## src/rtl/ex_div_pkg.sv

```systemverilog
// rtl/ex_div_pkg.sv - ex_div shared op encodings, FSM states and constants
package ex_div_pkg;

  localparam int DIV_CYCLES = 32;

  typedef enum logic [1:0] {
    DIVOP_DIV  = 2'b00,
    DIVOP_DIVU = 2'b01,
    DIVOP_REM  = 2'b10,
    DIVOP_REMU = 2'b11
  } divop_e;

  typedef enum logic [1:0] {
    ST_IDLE = 2'b00,
    ST_CALC = 2'b01,
    ST_DONE = 2'b10
  } state_e;

  function automatic logic [31:0] neg_if(input logic [31:0] v, input logic n);
    return n ? (~v + 32'd1) : v;
  endfunction

endpackage

```

## src/rtl/ex_div_if.sv

```systemverilog
// rtl/ex_div_if.sv - ID/EX to divider handshake and result bundle
interface ex_div_if;
  logic        id_ex_reg_valid_i;
  logic [1:0]  id_ex_reg_divop_i;
  logic [31:0] id_ex_reg_op_a_i;
  logic [31:0] id_ex_reg_op_b_i;
  logic        flush_i;
  logic        ex_div_busy_o;
  logic        ex_div_valid_o;
  logic [31:0] ex_div_result_o;

  modport master (
    output id_ex_reg_valid_i, id_ex_reg_divop_i, id_ex_reg_op_a_i, id_ex_reg_op_b_i, flush_i,
    input  ex_div_busy_o, ex_div_valid_o, ex_div_result_o
  );

  modport slave (
    input  id_ex_reg_valid_i, id_ex_reg_divop_i, id_ex_reg_op_a_i, id_ex_reg_op_b_i, flush_i,
    output ex_div_busy_o, ex_div_valid_o, ex_div_result_o
  );
endinterface

```

## src/rtl/ex_div.sv

```systemverilog
// rtl/ex_div.sv - 32-cycle restoring radix-2 signed/unsigned divider for the EX stage
// EX_DIV_FAST_PATH_EN: divide-by-zero and signed overflow skip straight to DONE.
module ex_div
  import ex_div_pkg::*;
(
  input  logic    clk,
  input  logic    rst,
  ex_div_if.slave bus
);

  state_e      state_q;
  logic [5:0]  cnt_q;
  logic        is_rem_q;
  logic        neg_quot_q;
  logic        neg_rem_q;
  logic [31:0] quot_q;
  logic [31:0] rem_q;
  logic [31:0] divisor_q;
  logic [31:0] result_q;
  logic        valid_q;

  logic        op_signed;
  logic        op_rem;
  logic        a_neg;
  logic        b_neg;
  logic        b_zero;
  logic [31:0] abs_a;
  logic [31:0] abs_b;
  logic        start;
  logic        last_step;

  assign op_signed = ~bus.id_ex_reg_divop_i[0];
  assign op_rem    = bus.id_ex_reg_divop_i[1];
  assign a_neg     = op_signed & bus.id_ex_reg_op_a_i[31];
  assign b_neg     = op_signed & bus.id_ex_reg_op_b_i[31];
  assign b_zero    = (bus.id_ex_reg_op_b_i == 32'd0);
  assign abs_a     = neg_if(bus.id_ex_reg_op_a_i, a_neg);
  assign abs_b     = neg_if(bus.id_ex_reg_op_b_i, b_neg);
  assign start     = (state_q == ST_IDLE) & bus.id_ex_reg_valid_i & ~bus.flush_i;
  assign last_step = (cnt_q == 6'(DIV_CYCLES - 1));

  // A zero divisor makes every trial subtraction succeed, so the plain datapath
  // already yields an all-ones quotient and the dividend as remainder.
  logic [32:0] rem_shift;
  logic [32:0] diff;
  logic [31:0] quot_nx;
  logic [31:0] rem_nx;
  logic [31:0] res_fin;

  always_comb begin
    rem_shift = {rem_q, quot_q[31]};
    diff      = rem_shift - {1'b0, divisor_q};
    if (!diff[32]) begin
      rem_nx  = diff[31:0];
      quot_nx = {quot_q[30:0], 1'b1};
    end else begin
      rem_nx  = rem_shift[31:0];
      quot_nx = {quot_q[30:0], 1'b0};
    end
    res_fin = is_rem_q ? neg_if(rem_nx, neg_rem_q) : neg_if(quot_nx, neg_quot_q);
  end

  logic        special_hit;
  logic [31:0] special_res;

`ifdef EX_DIV_FAST_PATH_EN
  logic overflow;
  assign overflow    = op_signed & (bus.id_ex_reg_op_a_i == 32'h8000_0000) &
                       (bus.id_ex_reg_op_b_i == 32'hFFFF_FFFF);
  assign special_hit = b_zero | overflow;
  assign special_res = b_zero ? (op_rem ? bus.id_ex_reg_op_a_i : 32'hFFFF_FFFF)
                              : (op_rem ? 32'd0 : 32'h8000_0000);
`else
  assign special_hit = 1'b0;
  assign special_res = 32'd0;
`endif

  always_ff @(posedge clk or posedge rst) begin
    if (rst) begin
      state_q    <= ST_IDLE;
      cnt_q      <= 6'd0;
      is_rem_q   <= 1'b0;
      neg_quot_q <= 1'b0;
      neg_rem_q  <= 1'b0;
      quot_q     <= 32'd0;
      rem_q      <= 32'd0;
      divisor_q  <= 32'd0;
      result_q   <= 32'd0;
      valid_q    <= 1'b0;
    end else if (bus.flush_i) begin
      state_q <= ST_IDLE;
      cnt_q   <= 6'd0;
      valid_q <= 1'b0;
    end else begin
      case (state_q)
        ST_IDLE: begin
          valid_q <= 1'b0;
          if (start) begin
            if (special_hit) begin
              result_q <= special_res;
              valid_q  <= 1'b1;
              state_q  <= ST_DONE;
            end else begin
              is_rem_q   <= op_rem;
              neg_quot_q <= (a_neg ^ b_neg) & ~b_zero;
              neg_rem_q  <= a_neg;
              quot_q     <= abs_a;
              rem_q      <= 32'd0;
              divisor_q  <= abs_b;
              cnt_q      <= 6'd0;
              state_q    <= ST_CALC;
            end
          end
        end
        ST_CALC: begin
          quot_q <= quot_nx;
          rem_q  <= rem_nx;
          cnt_q  <= cnt_q + 6'd1;
          if (last_step) begin
            result_q <= res_fin;
            valid_q  <= 1'b1;
            state_q  <= ST_DONE;
          end
        end
        ST_DONE: begin
          valid_q <= 1'b0;
          state_q <= ST_IDLE;
        end
        default: begin
          valid_q <= 1'b0;
          state_q <= ST_IDLE;
        end
      endcase
    end
  end

  // busy is combinational so a flush or reset releases the stall in the same cycle.
  assign bus.ex_div_busy_o   = ~rst & ~bus.flush_i & (start | (state_q == ST_CALC));
  assign bus.ex_div_valid_o  = valid_q & ~bus.flush_i;
  assign bus.ex_div_result_o = result_q;

endmodule
```

## src/flat_wrapper.sv

```systemverilog
// flat-port wrapper written by rule: the top's interface ports become plain ports
module ex_div_flat import ex_div_pkg::*;
  (clk, rst, bus_id_ex_reg_valid_i, bus_id_ex_reg_divop_i, bus_id_ex_reg_op_a_i, bus_id_ex_reg_op_b_i, bus_flush_i, bus_ex_div_busy_o, bus_ex_div_valid_o, bus_ex_div_result_o);
  ex_div_if bus_i ();
  input  logic clk;
  input  logic rst;
  input wire logic [$bits(bus_i.id_ex_reg_valid_i)-1:0] bus_id_ex_reg_valid_i;
  input wire logic [$bits(bus_i.id_ex_reg_divop_i)-1:0] bus_id_ex_reg_divop_i;
  input wire logic [$bits(bus_i.id_ex_reg_op_a_i)-1:0] bus_id_ex_reg_op_a_i;
  input wire logic [$bits(bus_i.id_ex_reg_op_b_i)-1:0] bus_id_ex_reg_op_b_i;
  input wire logic [$bits(bus_i.flush_i)-1:0] bus_flush_i;
  output wire logic [$bits(bus_i.ex_div_busy_o)-1:0] bus_ex_div_busy_o;
  output wire logic [$bits(bus_i.ex_div_valid_o)-1:0] bus_ex_div_valid_o;
  output wire logic [$bits(bus_i.ex_div_result_o)-1:0] bus_ex_div_result_o;
  assign bus_i.id_ex_reg_valid_i = bus_id_ex_reg_valid_i;
  assign bus_i.id_ex_reg_divop_i = bus_id_ex_reg_divop_i;
  assign bus_i.id_ex_reg_op_a_i = bus_id_ex_reg_op_a_i;
  assign bus_i.id_ex_reg_op_b_i = bus_id_ex_reg_op_b_i;
  assign bus_i.flush_i = bus_flush_i;
  assign bus_ex_div_busy_o = bus_i.ex_div_busy_o;
  assign bus_ex_div_valid_o = bus_i.ex_div_valid_o;
  assign bus_ex_div_result_o = bus_i.ex_div_result_o;
  ex_div u_core (.clk(clk), .rst(rst), .bus(bus_i));
endmodule
```

## config.mk

```make
export PLATFORM = ihp-sg13g2
export DESIGN_NAME = ex_div_flat
export DESIGN_NICKNAME = d
export VERILOG_FILES = /design/src/rtl/ex_div_pkg.sv /design/src/rtl/ex_div_if.sv /design/src/rtl/ex_div.sv /design/src/flat_wrapper.sv
export SDC_FILE = /design/constraint.sdc
export NUM_CORES = 1
export LEC_CHECK = 0
export BUFFER_PORTS_ARGS = -buffer_cell sg13g2_buf_4
export CAP_MARGIN = 20
export CELL_PAD_IN_SITES_DETAIL_PLACEMENT = 1
export CELL_PAD_IN_SITES_GLOBAL_PLACEMENT = 1
export CORE_UTILIZATION = 45
export CTS_CLUSTER_DIAMETER = 120
export DETAILED_ROUTE_END_ITERATION = 8
export HOLD_SLACK_MARGIN = 0.06
export PLACE_DENSITY_LB_ADDON = 0.1
export SYNTH_ARGS = -nofsm -noshare
export SYNTH_HDL_FRONTEND = slang
export SYNTH_SLANG_ARGS = --single-unit
export TNS_END_PERCENT = 20
```

## constraint.sdc

```tcl
create_clock -name clk -period 3.9 [get_ports clk]
set_clock_uncertainty 0.1 [all_clocks]
set_input_delay 0 -clock clk [delete_from_list [all_inputs] [get_ports clk]]
set_output_delay 0 -clock clk [all_outputs]
set_load 0.05 [all_outputs]
```

==> run_results.csv, run 1 <==
group,metric,value,unit
outcome,outcome,"finished, violations left",
outcome,violations,"fanout limit",
flow_run,maxCapViolations,0,
die,die-height,257,µm
cts,numCtsBuffers,49,
cells_and_area,drive_above_1_share,9.91,%
cts,cts.clk_slew.worst_paths,0.03,ns
detailed_routing,dr.pass1.iters,5,
logic_synthesis,yosys_register_bits,140,
power,p_leak,1370,nW
logic_synthesis,ys_seq_area_share,31.0,%
placed_design,globalplace.congestion,0.496,
cts,htreeDepth,5,
logic_synthesis,syn_area,0.0221,mm²
die,start_util,45.6,%
detailed_routing,totalWireLength,55.2,mm
logic_synthesis,synth_area_leaders,"dfrbpq_1 (31%), o21ai_1 (8.5%), xnor2_1 (7.2%)",
logic_synthesis,synth.most_common_cell,"o21ai_1",
worst_setup_path,end_kind,"register",
sta,final.period_utilization,94.7,%
sta,final_max_slew_viol_count,0,
worst_setup_path,startpoint_type,"register",
die,nWellTaps,0,
logic_synthesis,yosysTopAreaCellShare,31.0,%
detailed_routing,antenna_left,0,
sta,max_freq,271,MHz
detailed_routing,drtIter0Drc,640,
logic_synthesis,syn_nets,1780,
global_routing,overflow,0,
logic_synthesis,synthCells,1710,
cts,cts.sinks,140,
sta,tightest_slew,0.382,ns
sta,fin_tns_setup,0,ns
power,p_int,0.00414,W
cells_and_area,fin_util,54.2,%
cts,clock_path_buffers,3,
sta,hold_viol_final,0,
global_routing,track_usage,11.0,%
power,combPwrFrac,26.4,%
die,dieArea,0.0659,mm²
placed_design,dp_hpwl,41.8,mm
logic_synthesis,synth_cell_type_count,40,
detailed_routing,drc,0,
die,die_w,257,µm
global_routing,first_global_vias,12593,
worst_hold_path,hp-class,"in -> reg",
worst_setup_path,cp.required,4.06,ns
cts,cts_tree,"done",
cells_and_area,antennaDiodeCount,0,
cells_and_area,syn2layout_area_growth,19.0,%
cts,cts-root-buf,"buf_8",
die,rows,58,
worst_setup_path,cp.arrival,3.85,ns
global_routing,grt_start_max_net_pins,17,
logic_synthesis,synth_top_area_cell,"dfrbpq_1",
power,switching_share,28.4,%
global_routing,grt_antenna_before_repair,0,
worst_setup_path,cp_max_fo,7,
detailed_routing,num_vias,12107,
power,clkPwrFrac,31.0,%
logic_synthesis,synth-main-ff-cell,"dfrbpq_1",
sta,drv_fanout,1,
cells_and_area,layout.nets,1988,
sta,setup_viol,0,
placed_design,port_buffers,103,
sta,maxSlewHeadroom,84.8,%
worst_setup_path,path_class,"reg -> reg",
detailed_routing,routedWlPerCell,28.6,µm
power,ir_drop,0.00415,V
cts,clock_latency,0.38,ns
power,power_switching,0.00164,W
detailed_routing,vias_per_cell,6.28,
logic_synthesis,avgSynthCellArea,12.9,µm²
global_routing,grt_pass1_wl,86.0,mm
logic_synthesis,synthTopCellsByCount,"o21ai_1 (207), nand2_1 (200), buf_1 (152), nor2_1 (150), dfrbpq_1 (140)",
logic_synthesis,yosys_warnings,1,
sta,post-route-min-period,3.69,ns
die,core,0.0485,mm²
power,p_per_area,220,mW/mm²
power,seqPwrFrac,42.6,%
die,num_io_pins,104,
[area by class of cell]
cell class | instances | area, µm²
clock buffer | 49 | 1500
clock inverter | 12 | 65.3
fill | 3424 | 22200
inverter | 72 | 394
multi-input combinational | 1274 | 12800
sequential | 140 | 6860
timing repair buffer | 381 | 4640
[registers in the layout, summed over array words and instances, names as in the netlist]
signal                      count
u_core.state_q                  2
u_core.divisor_q               32
u_core.neg_quot_q               1
u_core.quot_q                  32
u_core.cnt_q                    6
u_core.bus.ex_div_result_o     32
u_core.valid_q                  1
u_core.rem_q                   32
u_core.neg_rem_q                1
u_core.is_rem_q                 1
[worst max-delay path, stage by stage, from the launching register on]
cell and delay [ns]:
dfrbpq_1 0.25, nor2b_2 0.19, a22oi_1 0.12, nand4_1 0.08
buf_2 0.09, buf_1 0.11, a21oi_2 0.11, or2_1 0.15
a221oi_1 0.15, buf_2 0.13, buf_8 0.08, mux2_1 0.15
or4_1 0.28, or4_1 0.28, or3_1 0.20, nor4_2 0.22
nand4_1 0.17, buf_2 0.12, nor3_2 0.09, buf_8 0.11
nand3_1 0.10, o21ai_1 0.14, nand2b_1 0.10, nand3_1 0.07
[stage by stage]
step	setup slack [ns]	std cells	hold slack, ns	power [W]	instance area [µm²]
after detailed placement	-0.134	1733	0.0980	0.00384	22600
after CTS	0.0937	1912	0.0907	0.00576	26100
final	0.207	1928	0.131	0.00578	26300
after global placement	0.000177	1733	0.101	0.00380	22600
after floorplan	0.405	1710	0.0237	0.00357	22100
after global routing	-0.000465	1928	0.117	0.00606	26300
[path summary, 6_finish.rpt]
| check | end | slack (ns) | from | cells after the start |
|---|---|---|---|---|
| hold reg to reg | u_core.bus.ex_div_result_o[18] | 0.19 | u_core.bus.ex_div_result_o[18] | 2 |
| hold / removal | u_core.divisor_q[0] | 0.13 | bus_id_ex_reg_op_b_i[0] | 3 |
| min in group asynchronous | u_core.divisor_q[31] | 0.36 | rst | 3 |
| setup / recovery | u_core.bus.ex_div_result_o[31] | 0.21 | u_core.divisor_q[0] | 23 |
| setup reg to reg | u_core.bus.ex_div_result_o[31] | 0.21 | u_core.divisor_q[0] | 23 |
| max in group asynchronous | u_core.bus.ex_div_result_o[11] | 2.31 | rst | 7 |
[cell families (layout without fill, tap and decap cells)]
kind of cell | count (synthesis) | count (layout) | synth area share [%]
flops | 140 | 140 | 31.0
mux | 19 | 19 | 1.65
xor+xnor | 176 | 176 | 11.6
simple gates | 682 | 682 | 27.1
buf+inv | 296 | 514 | 11.2
compound gates | 397 | 397 | 17.5
[per-layer routing]
layer / vias up / wire length [µm] / track usage, %
Metal5: - / 17 / 0
Metal1: 6184 / - / -
Metal3: 210 / 23700 / 17.0
Metal4: 3 / 1440 / 0
Metal2: 5710 / 30100 / 28.2
[repair_timing]
item	4_1_cts	5_1_grt
hold buffers	116	1
pin swaps	2	10
endpoints found under the setup margin	8	21
setup buffers	2	15
gates resized for setup	1	5
hold endpoints to repair	80	1
gates cloned	0	0
[power by group through the flow]
stage	Combinational [W]	Sequential [W]	Clock [W]
2_1_floorplan	0.00128	0.00229	0
3_3_place_gp	0.00133	0.00247	0
3_5_place_dp	0.00136	0.00248	0
4_1_cts	0.00149	0.00246	0.00181
5_1_grt	0.00169	0.00249	0.00189
6_report	0.00153	0.00246	0.00179
[cells in the final DEF (no fill, tap or decap), drive strengths merged, types with 14 or more instances in the layout]
master         n
a21o          30
a21oi        124
a221oi        20
a22oi         16
and2          26
buf          313
dfrbpq       140
dlygate4sd3  117
inv           84
mux2          18
nand2        201
nand2b        54
nand3         45
nand3b        15
nand4         14
nor2         151
nor2b         41
nor3          47
nor4          24
o21ai        207
or4           21
xnor2        109
xor2          67
Note: power is estimated with default switching activity, not from simulation.
==> inputs of run 2 (changes only) <==
- CELL_PAD_IN_SITES_DETAIL_PLACEMENT: 1 -> not set
- CELL_PAD_IN_SITES_GLOBAL_PLACEMENT: 1 -> not set
- CORE_MARGIN: not set -> 20
- PLACE_DENSITY_LB_ADDON: 0.1 -> not set
==> run_results.csv, run 2 (synthesis results as in run 1) <==
group,metric,value,unit
global_routing,grt_pass1_wl,78.1,mm
detailed_routing,antenna_left,0,
cells_and_area,drive_above_1_share,9.29,%
worst_setup_path,startpoint_type,"register",
global_routing,first_global_vias,11817,
sta,setup_viol,0,
die,die-height,262,µm
cells_and_area,fin_util,54.9,%
cts,cts.clk_slew.worst_paths,0.03,ns
flow_run,maxCapViolations,0,
worst_setup_path,path_class,"reg -> reg",
worst_setup_path,cp.arrival,3.78,ns
worst_setup_path,r2r_cells,22,
power,ir_drop,0.00490,V
detailed_routing,num_vias,12045,
detailed_routing,highest_layer,"Metal4",
cells_and_area,syn2layout_area_growth,18.5,%
cells_and_area,final_cell_mix,"o21ai_1 (207), nand2_1 (200), buf_1 (157)",
cts,cts-root-buf,"buf_8",
worst_setup_path,cp.required,4.05,ns
outcome,violations,"fanout limit",
cts,cts.sinks,140,
cts,clock_path_buffers,3,
worst_hold_path,hp-start,"bus_id_ex_reg_divop_i[1]",
global_routing,grt_antenna_before_repair,0,
cts,cts_tree,"done",
power,p_leak,1510,nW
detailed_routing,wl_metal3,22.2,mm
detailed_routing,dr.pass1.iters,4,
cts,htreeDepth,5,
detailed_routing,vias_per_cell,6.25,
detailed_routing,drtIter0Drc,738,
die,nWellTaps,0,
sta,post-route-min-period,3.63,ns
sta,drv_fanout,1,
worst_hold_path,holdPathStages,3,
worst_hold_path,hold_end,"u_core.is_rem_q",
placed_design,globalplace.congestion,0.525,
die,start_util,46.4,%
cts,clock_latency,0.37,ns
die,dieArea,0.0684,mm²
die,core,0.0477,mm²
sta,max_freq,275,MHz
detailed_routing,routedWlPerCell,26.1,µm
cts,numCtsBuffers,49,
worst_setup_path,worst_r2r_startpoint,"u_core.divisor_q[0]",
worst_hold_path,hp-class,"in -> reg",
placed_design,port_buffers,103,
detailed_routing,totalWireLength,50.3,mm
outcome,outcome,"finished, violations left",
worst_setup_path,cp_max_fo,7,
worst_setup_path,end_kind,"register",
placed_design,dp_hpwl,39.0,mm
detailed_routing,drt-metal2-wl,26.1,mm
power,p_per_area,218,mW/mm²
global_routing,overflow,0,
cells_and_area,antennaDiodeCount,0,
detailed_routing,drc,0,
detailed_routing,wl_metal4,1.94,mm
sta,maxSlewHeadroom,83.5,%
global_routing,track_usage,9.57,%
sta,hold_viol_final,0,
die,num_io_pins,104,
global_routing,grt_start_max_net_pins,17,
sta,tightest_slew,0.415,ns
worst_setup_path,timing.rr.end,"u_core.bus.ex_div_result_o[31]",
cells_and_area,layout_commonest_cell,"o21ai_1",
cells_and_area,fill_cells,2728,
die,die_w,262,µm
worst_setup_path,reg2reg_slack,0.27,ns
sta,final_max_slew_viol_count,0,
sta,hold-worst-slack,0.110,ns
sta,final.period_utilization,93.2,%
die,rows,57,
cells_and_area,layout.nets,1987,
run 2: cell count changes in the layout (fill, tap and decap cells not counted), sizes merged:
cell         delta
dlygate4sd3     -3
buf             +2
run 2: routing by layer:
metal   vias to the layer above  track usage (%)
Metal2                     5528             24.0
Metal4                        0          0.00630
Metal1                     6193                -
Metal5                        -                0
Metal3                      324             15.2
run 2: power breakdown:
group	total, W	internal [W]	switching [W]
registers	0.00245	0.00223	0.000217
clock network	0.00178	0.00122	0.000550
logic	0.00149	0.000667	0.000824
run 2: layout make-up:
type                            count  area, µm²  area share (%)
Clock inverter                     12       65.3           0.249
Inverter                           72        394            1.50
Multi-Input combinational cell   1274      12800            48.8
Timing Repair Buffer              380       4580            17.5
Sequential cell                   140       6860            26.2
Clock buffer                       49       1500            5.74
run 2: worst max-delay path by stage:
stage	start	slack (ns)	end	depth (start not counted)
final	u_core.divisor_q[0]	0.27	u_core.bus.ex_div_result_o[31]	22
after global routing	u_core.divisor_q[0]	-0.02	u_core.bus.ex_div_result_o[31]	22
after CTS	u_core.divisor_q[0]	0.01	u_core.bus.ex_div_result_o[31]	19
after detailed placement	u_core.divisor_q[0]	0.03	u_core.bus.ex_div_result_o[31]	19
after global placement	u_core.divisor_q[0]	0.19	u_core.bus.ex_div_result_o[31]	20
after floorplan	u_core.quot_q[31]	0.41	u_core.bus.ex_div_result_o[31]	26
run 2: metrics by stage:
step                TNS [ns]  std cells  power [W]  worst slack [ns]  cell area (µm²)
CTS                        0       1916    0.00569            0.0112            26100
finish                     0       1927    0.00572             0.266            26200
detailed placement         0       1741    0.00381            0.0349            22600
global placement           0       1741    0.00379             0.186            22600
floorplan                  0       1710    0.00357             0.405            22100
global route         -0.0250       1927    0.00599           -0.0187            26200
run 2: worst max-delay path, cell delays in order (launching register included):
cell and delay, ns:
dfrbpq_1 0.22, nor2b_2 0.15, a221oi_1 0.21, nand4_1 0.27, buf_1 0.15, a21oi_2 0.11, or2_1 0.12, a221oi_1 0.10
buf_1 0.13, buf_1 0.11, mux2_1 0.14, a221oi_1 0.11, or4_1 0.27, or3_1 0.21, nor4_2 0.21, nand4_1 0.13
buf_2 0.12, nor3_2 0.07, buf_2 0.12, nand3_1 0.12, o21ai_1 0.14, nand2b_1 0.10, nand3_1 0.07
run 2: what timing repair did:
item / 4_1_cts / 5_1_grt
setup buffers: 0 / 11
hold buffers: 114 / 0
hold endpoints to repair: 91 / 0
endpoints found under the setup margin: 0 / 17
gates resized for setup: 0 / 2
